File: config.mk
export PLATFORM = ihp-sg13g2
export DESIGN_NAME = reg_file_arbiter
export DESIGN_NICKNAME = d
export VERILOG_FILES = /design/src/rtl/reg_file_arbiter.sv
export SDC_FILE = /design/constraint.sdc
export NUM_CORES = 1
export LEC_CHECK = 0
export BUFFER_PORTS_ARGS = -buffer_cell sg13g2_buf_2
export CAP_MARGIN = 20
export CORE_ASPECT_RATIO = 0.75
export CORE_MARGIN = 20
export CORE_UTILIZATION = 35
export DETAILED_ROUTE_END_ITERATION = 7
export GPL_TIMING_DRIVEN = 0
export HOLD_SLACK_MARGIN = 0.03
export PLACE_DENSITY = 0.67
export SYNTH_ARGS = -nofsm -noshare
export SYNTH_HDL_FRONTEND = slang
export SYNTH_SLANG_ARGS = --single-unit
export TNS_END_PERCENT = 100
File: constraint.sdc
create_clock -name CLK -period 1.3 [get_ports CLK]
set_input_delay 0.13 -clock CLK [delete_from_list [all_inputs] [get_ports CLK]]
set_output_delay 0.13 -clock CLK [all_outputs]
set_load 0.03 [all_outputs]
File: src/rtl/reg_file_arbiter.sv
// Round-robin arbiter sharing one single-port register file between
// requesters A and B; one access at a time, read data via rvalid pulse.
module reg_file_arbiter #(
    parameter int DATA_W = 32,
    parameter int ADDR_W = 5
) (
    input  logic              CLK,
    input  logic              reset,
    input  logic              a_req,
    input  logic              a_we,
    input  logic [ADDR_W-1:0] a_addr,
    input  logic [DATA_W-1:0] a_wdata,
    input  logic              b_req,
    input  logic              b_we,
    input  logic [ADDR_W-1:0] b_addr,
    input  logic [DATA_W-1:0] b_wdata,
    output logic              a_gnt,
    output logic              b_gnt,
    output logic              a_rvalid,
    output logic              b_rvalid,
    output logic [DATA_W-1:0] rdata,
    output logic              rf_we,
    output logic              rf_re,
    output logic [ADDR_W-1:0] rf_addr,
    output logic [DATA_W-1:0] rf_wdata,
    input  logic [DATA_W-1:0] rf_rdata,
    output logic              busy
);

    typedef enum logic [1:0] {
        IDLE  = 2'd0,
        WRITE = 2'd1,
        READ  = 2'd2,
        RESP  = 2'd3
    } state_t;

    state_t state;
    state_t state_nx;

    // prio/owner/win: 0 selects A, 1 selects B
    logic              prio;
    logic              owner;
    logic [ADDR_W-1:0] lat_addr;
    logic [DATA_W-1:0] lat_wdata;

    logic              any_req;
    logic              win;
    logic              sel_we;
    logic [ADDR_W-1:0] sel_addr;
    logic [DATA_W-1:0] sel_wdata;
    logic              take;

    assign any_req   = a_req | b_req;
    assign win       = (a_req & b_req) ? prio : ~a_req;
    assign sel_we    = win ? b_we    : a_we;
    assign sel_addr  = win ? b_addr  : a_addr;
    assign sel_wdata = win ? b_wdata : a_wdata;
    assign take      = (state == IDLE) & any_req;

    always_ff @(posedge CLK or negedge reset) begin
        if (!reset) begin
            state <= IDLE;
        end else begin
            state <= state_nx;
        end
    end

    always_ff @(posedge CLK or negedge reset) begin
        if (!reset) begin
            prio      <= 1'b0;
            owner     <= 1'b0;
            lat_addr  <= '0;
            lat_wdata <= '0;
        end else if (take) begin
            prio      <= ~win;
            owner     <= win;
            lat_addr  <= sel_addr;
            lat_wdata <= sel_we ? sel_wdata : '0;
        end
    end

    // rvalid is a single-cycle pulse overlapping the following IDLE
    always_ff @(posedge CLK or negedge reset) begin
        if (!reset) begin
            rdata    <= '0;
            a_rvalid <= 1'b0;
            b_rvalid <= 1'b0;
        end else begin
            a_rvalid <= 1'b0;
            b_rvalid <= 1'b0;
            if (state == RESP) begin
                rdata    <= rf_rdata;
                a_rvalid <= ~owner;
                b_rvalid <= owner;
            end
        end
    end

    always_comb begin
        state_nx = state;
        a_gnt    = 1'b0;
        b_gnt    = 1'b0;
        rf_we    = 1'b0;
        rf_re    = 1'b0;
        rf_addr  = '0;
        rf_wdata = '0;
        busy     = 1'b1;
        unique case (state)
            IDLE: begin
                busy = 1'b0;
                if (any_req) begin
                    state_nx = sel_we ? WRITE : READ;
                end
            end
            WRITE: begin
                rf_we    = 1'b1;
                rf_addr  = lat_addr;
                rf_wdata = lat_wdata;
                a_gnt    = ~owner;
                b_gnt    = owner;
                state_nx = IDLE;
            end
            READ: begin
                rf_re    = 1'b1;
                rf_addr  = lat_addr;
                a_gnt    = ~owner;
                b_gnt    = owner;
                state_nx = RESP;
            end
            RESP: begin
                state_nx = IDLE;
            end
            default: begin
                state_nx = IDLE;
            end
        endcase
    end

endmodule

==> metrics.md, run 1 <==
| Metric | Value |
|---|---|
| CTS tree | built |
| Num CTS Buffers | 17 |
| Initial Utilization | approximately 36% |
| N_diodes | 0 |
| Clock power share | 21.7% |
| Setup Viol. Count Final | 0 |
| DRT iter0 DRCs | 140 |
| Final nets | about 770 |
| Die area | 32560 sq um |
| Post-route ant nets | 0 |
| Hold WC Path Type | input port to register |
| CTS H-tree lvls | 4 |
| Final critical-path share of the clock period | a little over nine tenths |
| Clk pin slew, worst setup/hold paths | 30 ps |
| Hold Fails Final Rpt | 0 |
| Metal3 WL | 8880 um |
| Power Internal | between 0.008 and 0.009 W |
| Fin crit period | 1256 ps |
| # IOs | between 150 and 200 |
| Max cap viols | 0 |
| Area after DPL | between 8000 and 9000 sq um |
| DP Cell Count | roughly 600 |
| Setup Skew | about 3.8 ps |
| Total core area | around 19000 sq um |
| Synth-to-Final Area Change | 50.33% |
| DRT Wirelength | 19890 um |
| Filler cells | between 1000 and 1500 |
| Die height | between 150 and 200 um |
| Clock Latency Late Sink | slightly below 300 ps |
| Leak Pwr | 631.0 nW |
| First-pass GRT wire length | ~29000 um |
| Vias per cell | roughly 5.4 |
| Largest net degree at the start of global routing | 17 |
| Net Count, Synth | 491 |
| Comb power frac | a little over a third |
| Kind of critical path | register to output pin |
| Final slew viol count | 0 |
| Mapped Cells | 379 |
| Synthesized area | approximately 6900 sq um |
| Synth Register Bits | between 70 and 80 |
| DRC Markers | 0 |
| Total power | ~0.012 W |
| Register area share after synthesis | between 50% and 60% |
| Vias | 3543 |
| Max clock buf depth | 2 |
| Top cell type's share of synthesized area | 53.47% |
| Avg Cell Area, Syn | between 15 and 20 sq um |
| Wire per inst | 30.04 um |
| Yosys top cell by area | dfrbpq_1 |
| Post-Place Worst Slack | -242.6 ps |
| Worst-Margin Slew | roughly 360 ps |
| Reg area | between 3000 and 4000 sq um |
| Switching Fraction | between 20 and 30% |
| Slew HR | 85.79% |
| Buffers on Ports | 185 |
| HPWL after detailed placement | approximately 16000 um |
| Synth unique cells | 19 |
| Outcome | finished, violations left |
| Layout cell share with drive strength beyond 1 | 35.35% |
| Total track usage | ~8.1% |
| Max-fanout violation count | 1 |
| Switching power | around 0.0036 W |
| Site row count | 31 |
| Antenna violations before repair | 0 |
| Worst setup SP type | register |
| WL Metal4 | roughly 280 um |
| Final instance area | 10330 sq um |
| Critical path endpoint category | output pin |
| Multi-input gate area | approximately 2900 sq um |
| Failing checks | fanout limit |
| GPL Wtd Cong | a little under 0.6 |
| Arr. time, crit path | between 1000 and 1500 ps |
| DRT Metal2 WL | roughly 11000 um |
| Synth area leaders | dfrbpq_1, mux2_1, nand2_1 |
| GRT Residual Overflow | 0 |
| Total iterations of the first detailed-routing run | 5 |
| Pwr/cell area | approximately 1200 nW/um^2 |
| Root Buffer | buf_8 |
| Max Fclk | roughly 800 MHz |
| Sequential share of power | 42.3% |
| Final std cells w/o fill | around 660 |
| Worst vdd ir | 0.009375 V |
| Die X | slightly above 200 um |
| Clock Sink Count | 75 |
| Yosys warns | 1 |
| CP max FO | 8 |
| Setup ws final | about 44 ps |
| TAP cells | 0 |
| Req. time, crit path | 1170 ps |
| Vias in the first global route | about 4000 |
| Util after Layout | 54.66% |
-- cell families after synthesis --
| logic type | count (synthesis) | share of synthesized area (%) |
|---|---|---|
| AND/OR/NAND/NOR | 166 | 19.36 |
| flip-flops | 75 | 53.47 |
| multiplexers | 65 | 17.16 |
| AO/OA/AOI/OAI | 42 | 5.545 |
| buffers and inverters | 31 | 4.463 |
-- layer usage --
metal / share of wire [%] / track usage (%) / up-vias
Metal3: 45 / 13.07 / 41
Metal2: 54 / 20.28 / 1619
Metal1: - / - / 1881
Metal4: 1.4 / 0 / 2
Metal5: 0.045 / 0 / -
-- layout by cell type, fill, tap and decap left out, types with 2 or more instances in the layout --
cell | netlist | final
inv_1 | 1 | 6
buf_16 | 0 | 16
dlygate4sd3_1 | 0 | 34
dfrbpq_1 | 75 | 74
buf_2 | 7 | 192
a21oi_1 | 37 | 37
mux2_1 | 65 | 65
buf_8 | 3 | 7
nor2b_1 | 3 | 2
o21ai_1 | 5 | 5
nor2_1 | 35 | 35
buf_4 | 3 | 15
nand2_1 | 67 | 67
buf_1 | 17 | 44
and2_1 | 39 | 39
nand3_1 | 16 | 16
-- stage by stage --
stage / setup TNS [ps] / hold WS, ps
4_1_cts: 0 / 30.64
5_1_grt: -17.68 / 34.18
3_3_place_gp: -371.5 / 290.6
2_1_floorplan: 0 / 227.0
6_report: 0 / 36.02
3_5_place_dp: -5552 / 294.3
-- critical path, stage by stage (launching register included) --
cell      delay [ps]
dfrbpq_2         210
nor2b_2          110
buf_4            110
buf_4            110
buf_8             80
and2_1            90
buf_2            120
-- repair_timing --
action                                  4_1_cts  5_1_grt
hold endpoints to repair                     28        1
gates cloned                                  0        0
hold buffers                                 33        1
endpoints found under the setup margin       64       47
gates resized for setup                      27        9
setup buffers                                 3        3
-- final timing paths --
kind / start / to / slack, ps / cells past startpoint
setup / recovery: state[0] / rf_wdata[13] / 40 / 6
hold / removal: rf_rdata[12] / rdata[12] / 40 / 2
setup reg to reg: state[1] / lat_wdata[26] / 70 / 8
hold reg to reg: lat_wdata[18] / lat_wdata[18] / 300 / 2
max in group asynchronous: reset / lat_wdata[22] / 500 / 4
min in group asynchronous: reset / lat_wdata[14] / 190 / 2
-- sequential cells by signal (all words and copies together) (netlist names) --
register   cells
b_rvalid       1
rdata         32
lat_wdata     32
owner          1
prio           1
lat_addr       5
a_rvalid       1
state          2
-- synthesized netlist by cell type, drive strengths merged --
cell type,number
a21oi,37
or2,2
nor2b,3
dfrbpq,75
mux2,65
nor2,36
nand2b,1
nand2,67
nand3b,1
and3,1
nand3,16
o21ai,5
and2,39
buf,30
inv,1
-- area by class of cell --
cell class	count	area share, %
Multi-Input combinational cell	273	28.03
Sequential cell	75	35.59
Timing Repair Buffer	262	25.73
Buffer	29	3.074
Clock buffer	17	7.255
Clock inverter	5	0.2635
Inverter	1	0.05270
-- power by group through the flow --
stage,clock network [W],logic [W],registers [W]
4_1_cts,0.00266,0.00435,0.00511
6_report,0.00263,0.00436,0.00512
2_1_floorplan,0,0.00214,0.00550
5_1_grt,0.00274,0.00470,0.00520
3_5_place_dp,0,0.00412,0.00512
3_3_place_gp,0,0.00394,0.00509
(Power assumes the default switching activity.)
==> run 2, diff against run 1 <==
--- a/config.mk
+++ b/config.mk
@@ -9,11 +9,11 @@
 export CAP_MARGIN = 20
 export CORE_ASPECT_RATIO = 0.75
 export CORE_MARGIN = 20
-export CORE_UTILIZATION = 35
+export CORE_UTILIZATION = 45
 export DETAILED_ROUTE_END_ITERATION = 7
 export GPL_TIMING_DRIVEN = 0
 export HOLD_SLACK_MARGIN = 0.03
-export PLACE_DENSITY = 0.67
+export PLACE_DENSITY = 0.81
 export SYNTH_ARGS = -nofsm -noshare
 export SYNTH_HDL_FRONTEND = slang
 export SYNTH_SLANG_ARGS = --single-unit
==> run 2 against run 1 <==
Compared with the run above: the flow still finishes with violations (fanout limit); critical path depth is 2 lower; cell count down 1.2%; register-to-register slack hardly changed; clock skew rose by 2.9 ps; final area down 0.98%; first-iteration DRC count is 39% higher; wire length rose by 1.8%; sequential power about the same; via count grew 5.8%; combinational power grew 0.9%; critical endpoint is now a_gnt.
==> metrics.md, run 2 (synthesis results as in run 1) <==
| Metric | Value |
|---|---|
| Post-route ant nets | 0 (unchanged) |
| Vias | 3747 (+5.8%) |
| Root Buffer | buf_8 |
| Kind of critical path | register to output pin |
| Setup crit end | a_gnt |
| Pwr/cell area | 1188 nW/um^2 (+1.3%) |
| Crit path buf inv count | 1 (-3) |
| Initial Utilization | 47.38% (+11 points) |
| Leak Pwr | 366.0 nW (-42%) |
| Site row count | 27 (-13%) |
| Wire per inst | 30.94 um (+3.0%) |
| Critical-path cell with the highest stage delay | dfrbpq_1 |
| Critical path endpoint category | output pin |
| Vias in the first global route | 3815 (-4.9%) |
| Largest net degree at the start of global routing | 17 (unchanged) |
| Total iterations of the first detailed-routing run | 4 (-1) |
| Setup Viol. Count Final | 0 (unchanged) |
| Max clock buf depth | 2 (unchanged) |
| Antenna violations before repair | 0 (unchanged) |
| Slew HR | 87.10% (+1.3 points) |
| CP cell instances | nor2b_1 -> or2_2 -> nor2b_1 -> buf_2 |
| Leading cell type in the layout, fill and taps excluded | buf_2 |
| CP max FO | 7 (-1) |
| Comb power frac | 36.2% (+0.2 points) |
| Clk pin slew, worst setup/hold paths | 30 ps (about the same) |
| CTS H-tree lvls | 4 (unchanged) |
| Die area | 26860 sq um (-18%) |
| Arr. time, crit path | 1120 ps (about the same) |
| DP Cell Count | 600 (-0.17%) |
| Worst reg-to-reg setup slack | 60 ps (about the same) |
| Synth-to-Final Area Change | 48.85% |
| Total power | 0.01215 W (+0.33%) |
| Top Registers | lat_wdata (32), rdata (32), lat_addr (5) |
| Worst vdd ir | 0.02565 V (+170%) |
| Fin crit period | 1254 ps (-1.799 ps) |
| Vias per cell | 5.729 (+7.1%) |
| Setup ws final | 45.94 ps (+1.799 ps) |
| Outcome | finished, violations left |
| Final slew viol count | 0 (unchanged) |
| Max Fclk | 797.4 MHz (+0.14%) |
| Die X | 182.7 um (-9.5%) |
| Setup Skew | 6.729 ps (+2.909 ps) |
| Switching power | 0.003609 W (+1.4%) |
| DRT iter0 DRCs | 194 (+39%) |
| HPWL after detailed placement | 15940 um (-0.32%) |
| TAP cells | 0 (unchanged) |
| Hold WC Path Type | input port to register |
| Worst r2r path cells | 8 (unchanged) |
| First-pass GRT wire length | 29250 um (-0.69%) |
| Switching Fraction | 29.71% (+0.30 points) |
| Max cap viols | 0 (unchanged) |
| Total track usage | 9.797% (+1.7 points) |
| Die height | 147.0 um (-8.9%) |
| Top cell by count, worst path | nor2b_1 |
| Total core area | 14500 sq um (-23%) |
| Util after Layout | 70.53% (+16 points) |
| # IOs | 188 (unchanged) |
| Buffers on Ports | 185 (unchanged) |
| CTS tree | built |
| Final nets | 763 (-1.0%) |
| GPL Wtd Cong | 0.5846 (-0.14%) |
| Crit path depth | 4 (-2) |
| Failing checks | fanout limit |
| Max-fanout violation count | 1 (unchanged) |
| Most frequent cells in the layout | buf_2, dfrbpq_1, nand2_1 |
| CP Launch Point | state[1] |
| R2r endpoint | lat_wdata[25] |
| Post-Place Worst Slack | -237.9 ps (+4.749 ps) |
| Worst setup SP type | register |
| FF-to-FF Start | state[1] |
| Slowest stage delay, CP | 240 ps (+30 ps) |
| GRT Residual Overflow | 0 (unchanged) |
| DRT Wirelength | 20240 um (+1.8%) |
| Clock Latency Late Sink | 290 ps (about the same) |
| Clock power share | 21.6% (about the same) |
| DRC Markers | 0 (unchanged) |
| Worst-Margin Slew | 323.4 ps (-32.81 ps) |
| Num CTS Buffers | 17 (unchanged) |
| Hold Fails Final Rpt | 0 (unchanged) |
| Sequential share of power | 42.2% (about the same) |
| Clock Sink Count | 75 (unchanged) |
| Layout cell share with drive strength beyond 1 | 35.63% (+0.28 points) |
| Setup TNS | 0 ps (unchanged) |
| N_diodes | 0 (unchanged) |
| Req. time, crit path | 1170 ps (about the same) |
| Final critical-path share of the clock period | 96.47% (-0.14 points) |
| Final std cells w/o fill | 654 (-1.2%) |
| Power Internal | 0.008539 W (about the same) |
| CP top delay family | simple AND/OR/NAND/NOR gates |
-- run 2: cell types whose count changed in the layout (fill, tap and decap cells not counted), sizes merged --
cell / delta
buf: -1
dlygate4sd3: -7
-- run 2: routing by layer --
| metal | GRT usage, % | part of all wire (%) | routed length (um) |
|---|---|---|---|
| Metal2 | 26.11 | 56 | 11370 |
| Metal3 | 14.50 | 41 | 8336 |
| Metal4 | 0 | 2.6 | 518 |
| Metal5 | 0 | 0.040 | 8 |
-- run 2: what timing repair did --
item,CTS,global route
hold endpoints to repair,20,6
setup buffers,1,4
hold buffers,21,6
endpoints found under the setup margin,61,52
resized for setup,31,7
-- run 2: power by group through the flow --
stage,Clock (W),Sequential (W),Combinational (W)
floorplan,0,0.00550,0.00214
global placement,0,0.00509,0.00389
detailed placement,0,0.00514,0.00410
CTS,0.00265,0.00512,0.00430
global route,0.00273,0.00520,0.00468
finish,0.00262,0.00513,0.00440
-- run 2: worst min path at each step --
stage,from,to,slack (ps),cells past startpoint
after floorplan,reset,a_rvalid,230,0
after global placement,lat_wdata[16],lat_wdata[16],290,2
after detailed placement,lat_wdata[19],lat_wdata[19],290,2
after CTS,b_addr[1],lat_addr[1],30,3
after global routing,rf_rdata[29],rdata[29],30,2
final,rf_rdata[18],rdata[18],40,2
-- run 2: through the flow --
stage / hold WS (ps) / cell area (sq um)
final: 39.56 / 10230
after detailed placement: 294.7 / 8811
after global routing: 31.07 / 10230
after global placement: 290.8 / 8549
after CTS: 30.22 / 10060
after floorplan: 227.0 / 6871
-- run 2: cell type report --
cell class	instances	area [sq um]
Timing Repair Buffer	254	2544
Buffer	29	330.2
Fill cell	637	4273
Multi-Input combinational cell	273	2896
Sequential cell	75	3676
Inverter	1	5.443
Clock inverter	5	27.22
Clock buffer	17	749.3
-- run 2: worst reg2reg max path: stages (launching register included) --
cell and delay (ps):
dfrbpq_1 220, or2_1 120, buf_2 110, nor2_2 100, buf_4 130, buf_4 130, buf_8 90, buf_2 120
a21oi_1 80
==> run 3, diff against run 2 <==
--- a/config.mk
+++ b/config.mk
@@ -9,11 +9,11 @@
 export CAP_MARGIN = 20
 export CORE_ASPECT_RATIO = 0.75
 export CORE_MARGIN = 20
-export CORE_UTILIZATION = 45
+export CORE_UTILIZATION = 40
 export DETAILED_ROUTE_END_ITERATION = 7
 export GPL_TIMING_DRIVEN = 0
 export HOLD_SLACK_MARGIN = 0.03
-export PLACE_DENSITY = 0.81
+export PLACE_DENSITY = 0.74
 export SYNTH_ARGS = -nofsm -noshare
 export SYNTH_HDL_FRONTEND = slang
 export SYNTH_SLANG_ARGS = --single-unit
==> run 3 against run 2 <==
Compared with the run above: the flow still finishes with violations (fanout limit); wire length fell by 0.24%; maximum frequency rose by 1.4%; via count fell by 3.7%; highest routed layer is now Metal4; critical path depth rose by 2; utilization fell by 8.4 points; final area rose by 0.35%; register-to-register slack improved by 20 ps; combinational power barely moved; clock skew rose by 5.0 ps; clock power barely moved; clock-buffer cell count did not move; first-iteration DRC count fell by 36%; critical endpoint is now rf_wdata[4].
==> metrics.md, run 3 (synthesis results as in run 1) <==
| Metric | Value |
|---|---|
| Total track usage | 9.044% (-0.75 points) |
| Area after DPL | 8818 sq um (about the same) |
| Crit path buf inv count | 4 (+3) |
| Final nets | 763 (unchanged) |
| CP top delay family | buffers and inverters |
| Die X | 191.3 um (+4.7%) |
| Worst setup SP type | register |
| Setup Skew | 11.71 ps (+4.977 ps) |
| CP cell instances | nor2b_2 -> buf_8 -> buf_2 -> buf_8 -> and2_1 -> buf_2 |
| Critical-path cell with the highest stage delay | dfrbpq_2 |
| N_diodes | 0 (unchanged) |
| Clock Sink Count | 75 (unchanged) |
| Leading cell type in the layout, fill and taps excluded | buf_2 |
| Final slew viol count | 0 (unchanged) |
| GPL Wtd Cong | 0.5602 (-4.2%) |
| Synth-to-Final Area Change | 49.38% |
| Most frequent cells in the layout | buf_2, dfrbpq_1, nand2_1 |
| Top Registers | lat_wdata (32), rdata (32), lat_addr (5) |
| DRT Wirelength | 20190 um (-0.24%) |
| Final critical-path share of the clock period | 95.16% (-1.3 points) |
| GRT Residual Overflow | 0 (unchanged) |
| Clock Latency Late Sink | 290 ps (about the same) |
| Final instance area | 10260 sq um (+0.35%) |
| Slew HR | 87.89% (+0.79 points) |
| Num CTS Buffers | 17 (unchanged) |
| First-pass GRT wire length | 29330 um (+0.27%) |
| HPWL after detailed placement | 15890 um (-0.29%) |
| Vias in the first global route | 3858 (+1.1%) |
| Clk pin slew, worst setup/hold paths | 30 ps (about the same) |
| Max cap viols | 0 (unchanged) |
| Pwr/cell area | 1185 nW/um^2 (-0.22%) |
| Vias | 3608 (-3.7%) |
| Worst vdd ir | 0.02705 V (+5.5%) |
| RSZ-0062 raised after global routing | no |
| Wire per inst | 30.87 um (-0.24%) |
| Slowest stage delay, CP | 200 ps (-40 ps) |
| DRT iter0 DRCs | 125 (-36%) |
| Kind of critical path | register to output pin |
| # IOs | 188 (unchanged) |
| Total core area | 16520 sq um (+14%) |
| Max clock buf depth | 2 (unchanged) |
| Total iterations of the first detailed-routing run | 4 (unchanged) |
| Outcome | finished, violations left |
| Setup Viol. Count Final | 0 (unchanged) |
| TAP cells | 0 (unchanged) |
| Req. time, crit path | 1170 ps (about the same) |
| Hold WC Path Type | input port to register |
| Critical path endpoint category | output pin |
| Arr. time, crit path | 1110 ps (about the same) |
| Die area | 29370 sq um (+9.4%) |
| Vias per cell | 5.517 (-3.7%) |
| Antenna violations before repair | 0 (unchanged) |
| Fin crit period | 1237 ps (-17.04 ps) |
| DRC Markers | 0 (unchanged) |
| Failing checks | fanout limit |
| Die height | 153.5 um (+4.4%) |
| Layout cell share with drive strength beyond 1 | 36.09% (+0.46 points) |
| Hold Fails Final Rpt | 0 (unchanged) |
| Initial Utilization | 41.59% (-5.8 points) |
| CTS tree | built |
| Root Buffer | buf_8 |
| Post-route ant nets | 0 (unchanged) |
| Total power | 0.01217 W (+0.13%) |
| Max-fanout violation count | 1 (unchanged) |
| CP max FO | 8 (+1) |
| Worst-Margin Slew | 303.5 ps (-19.90 ps) |
| Leak Pwr | 484.1 nW (+32%) |
| Buffers on Ports | 185 (unchanged) |
| Largest net degree at the start of global routing | 17 (unchanged) |
| CTS H-tree lvls | 4 (unchanged) |
| Site row count | 29 (+7.4%) |
| Max Fclk | 808.4 MHz (+1.4%) |
-- run 3: worst paths after layout --
kind                       slack (ps)       endpoint  cells after the start          start
max in group asynchronous         520       rdata[7]                      4          reset
setup / recovery                   60    rf_wdata[4]                      6       state[0]
hold / removal                     30      rdata[21]                      2   rf_rdata[21]
hold reg to reg                   300  lat_wdata[19]                      2  lat_wdata[19]
min in group asynchronous         240       rdata[5]                      2          reset
setup reg to reg                   80          owner                      8       state[1]
-- run 3: per-layer routing --
metal,wire length [um],track usage (%),up-vias
Metal2,11280,23.21,1696
Metal1,-,-,1864
Metal5,0,0,-
Metal4,369,0.3053,0
Metal3,8542,13.78,48
-- run 3: power by group --
group	internal, W	switching [W]
clock network	0.00185	0.000780
registers	0.00473	0.000380
logic	0.00202	0.00241
total	0.00860	0.00357
-- run 3: layout make-up --
class,instances,area (sq um)
flip-flops and latches,75,3678
clock inverters,5,27.22
clock buffers,17,749.3
plain buffers,29,344.7
multi-input cells,273,2898
repair buffers,254,2562
fillers,840,6258
inverters,1,5.443
-- run 3: timing repair --
item | CTS | global route
setup buffers | 2 | 4
setup endpoints to repair | 61 | 49
hold buffers | 23 | 3
gates resized for setup | 28 | 17
endpoints found under the hold margin | 21 | 3
pin swaps | 0 | 0
-- run 3: per-stage QoR --
stage / hold WS [ps] / worst slack, ps / setup TNS (ps) / instances / util, %
final: 33.76 / 62.97 / 0 / 654 / 62.12
after detailed placement: 294.4 / -276.3 / -6028 / 601 / 53.37
after global placement: 290.4 / 7.550 / 0 / 564 / 51.75
after global routing: 32.24 / 8.807 / 0 / 654 / 62.12
after CTS: 30.15 / -2.567 / -2.567 / 647 / 60.96
after floorplan: 227.0 / 180.3 / 0 / 379 / -
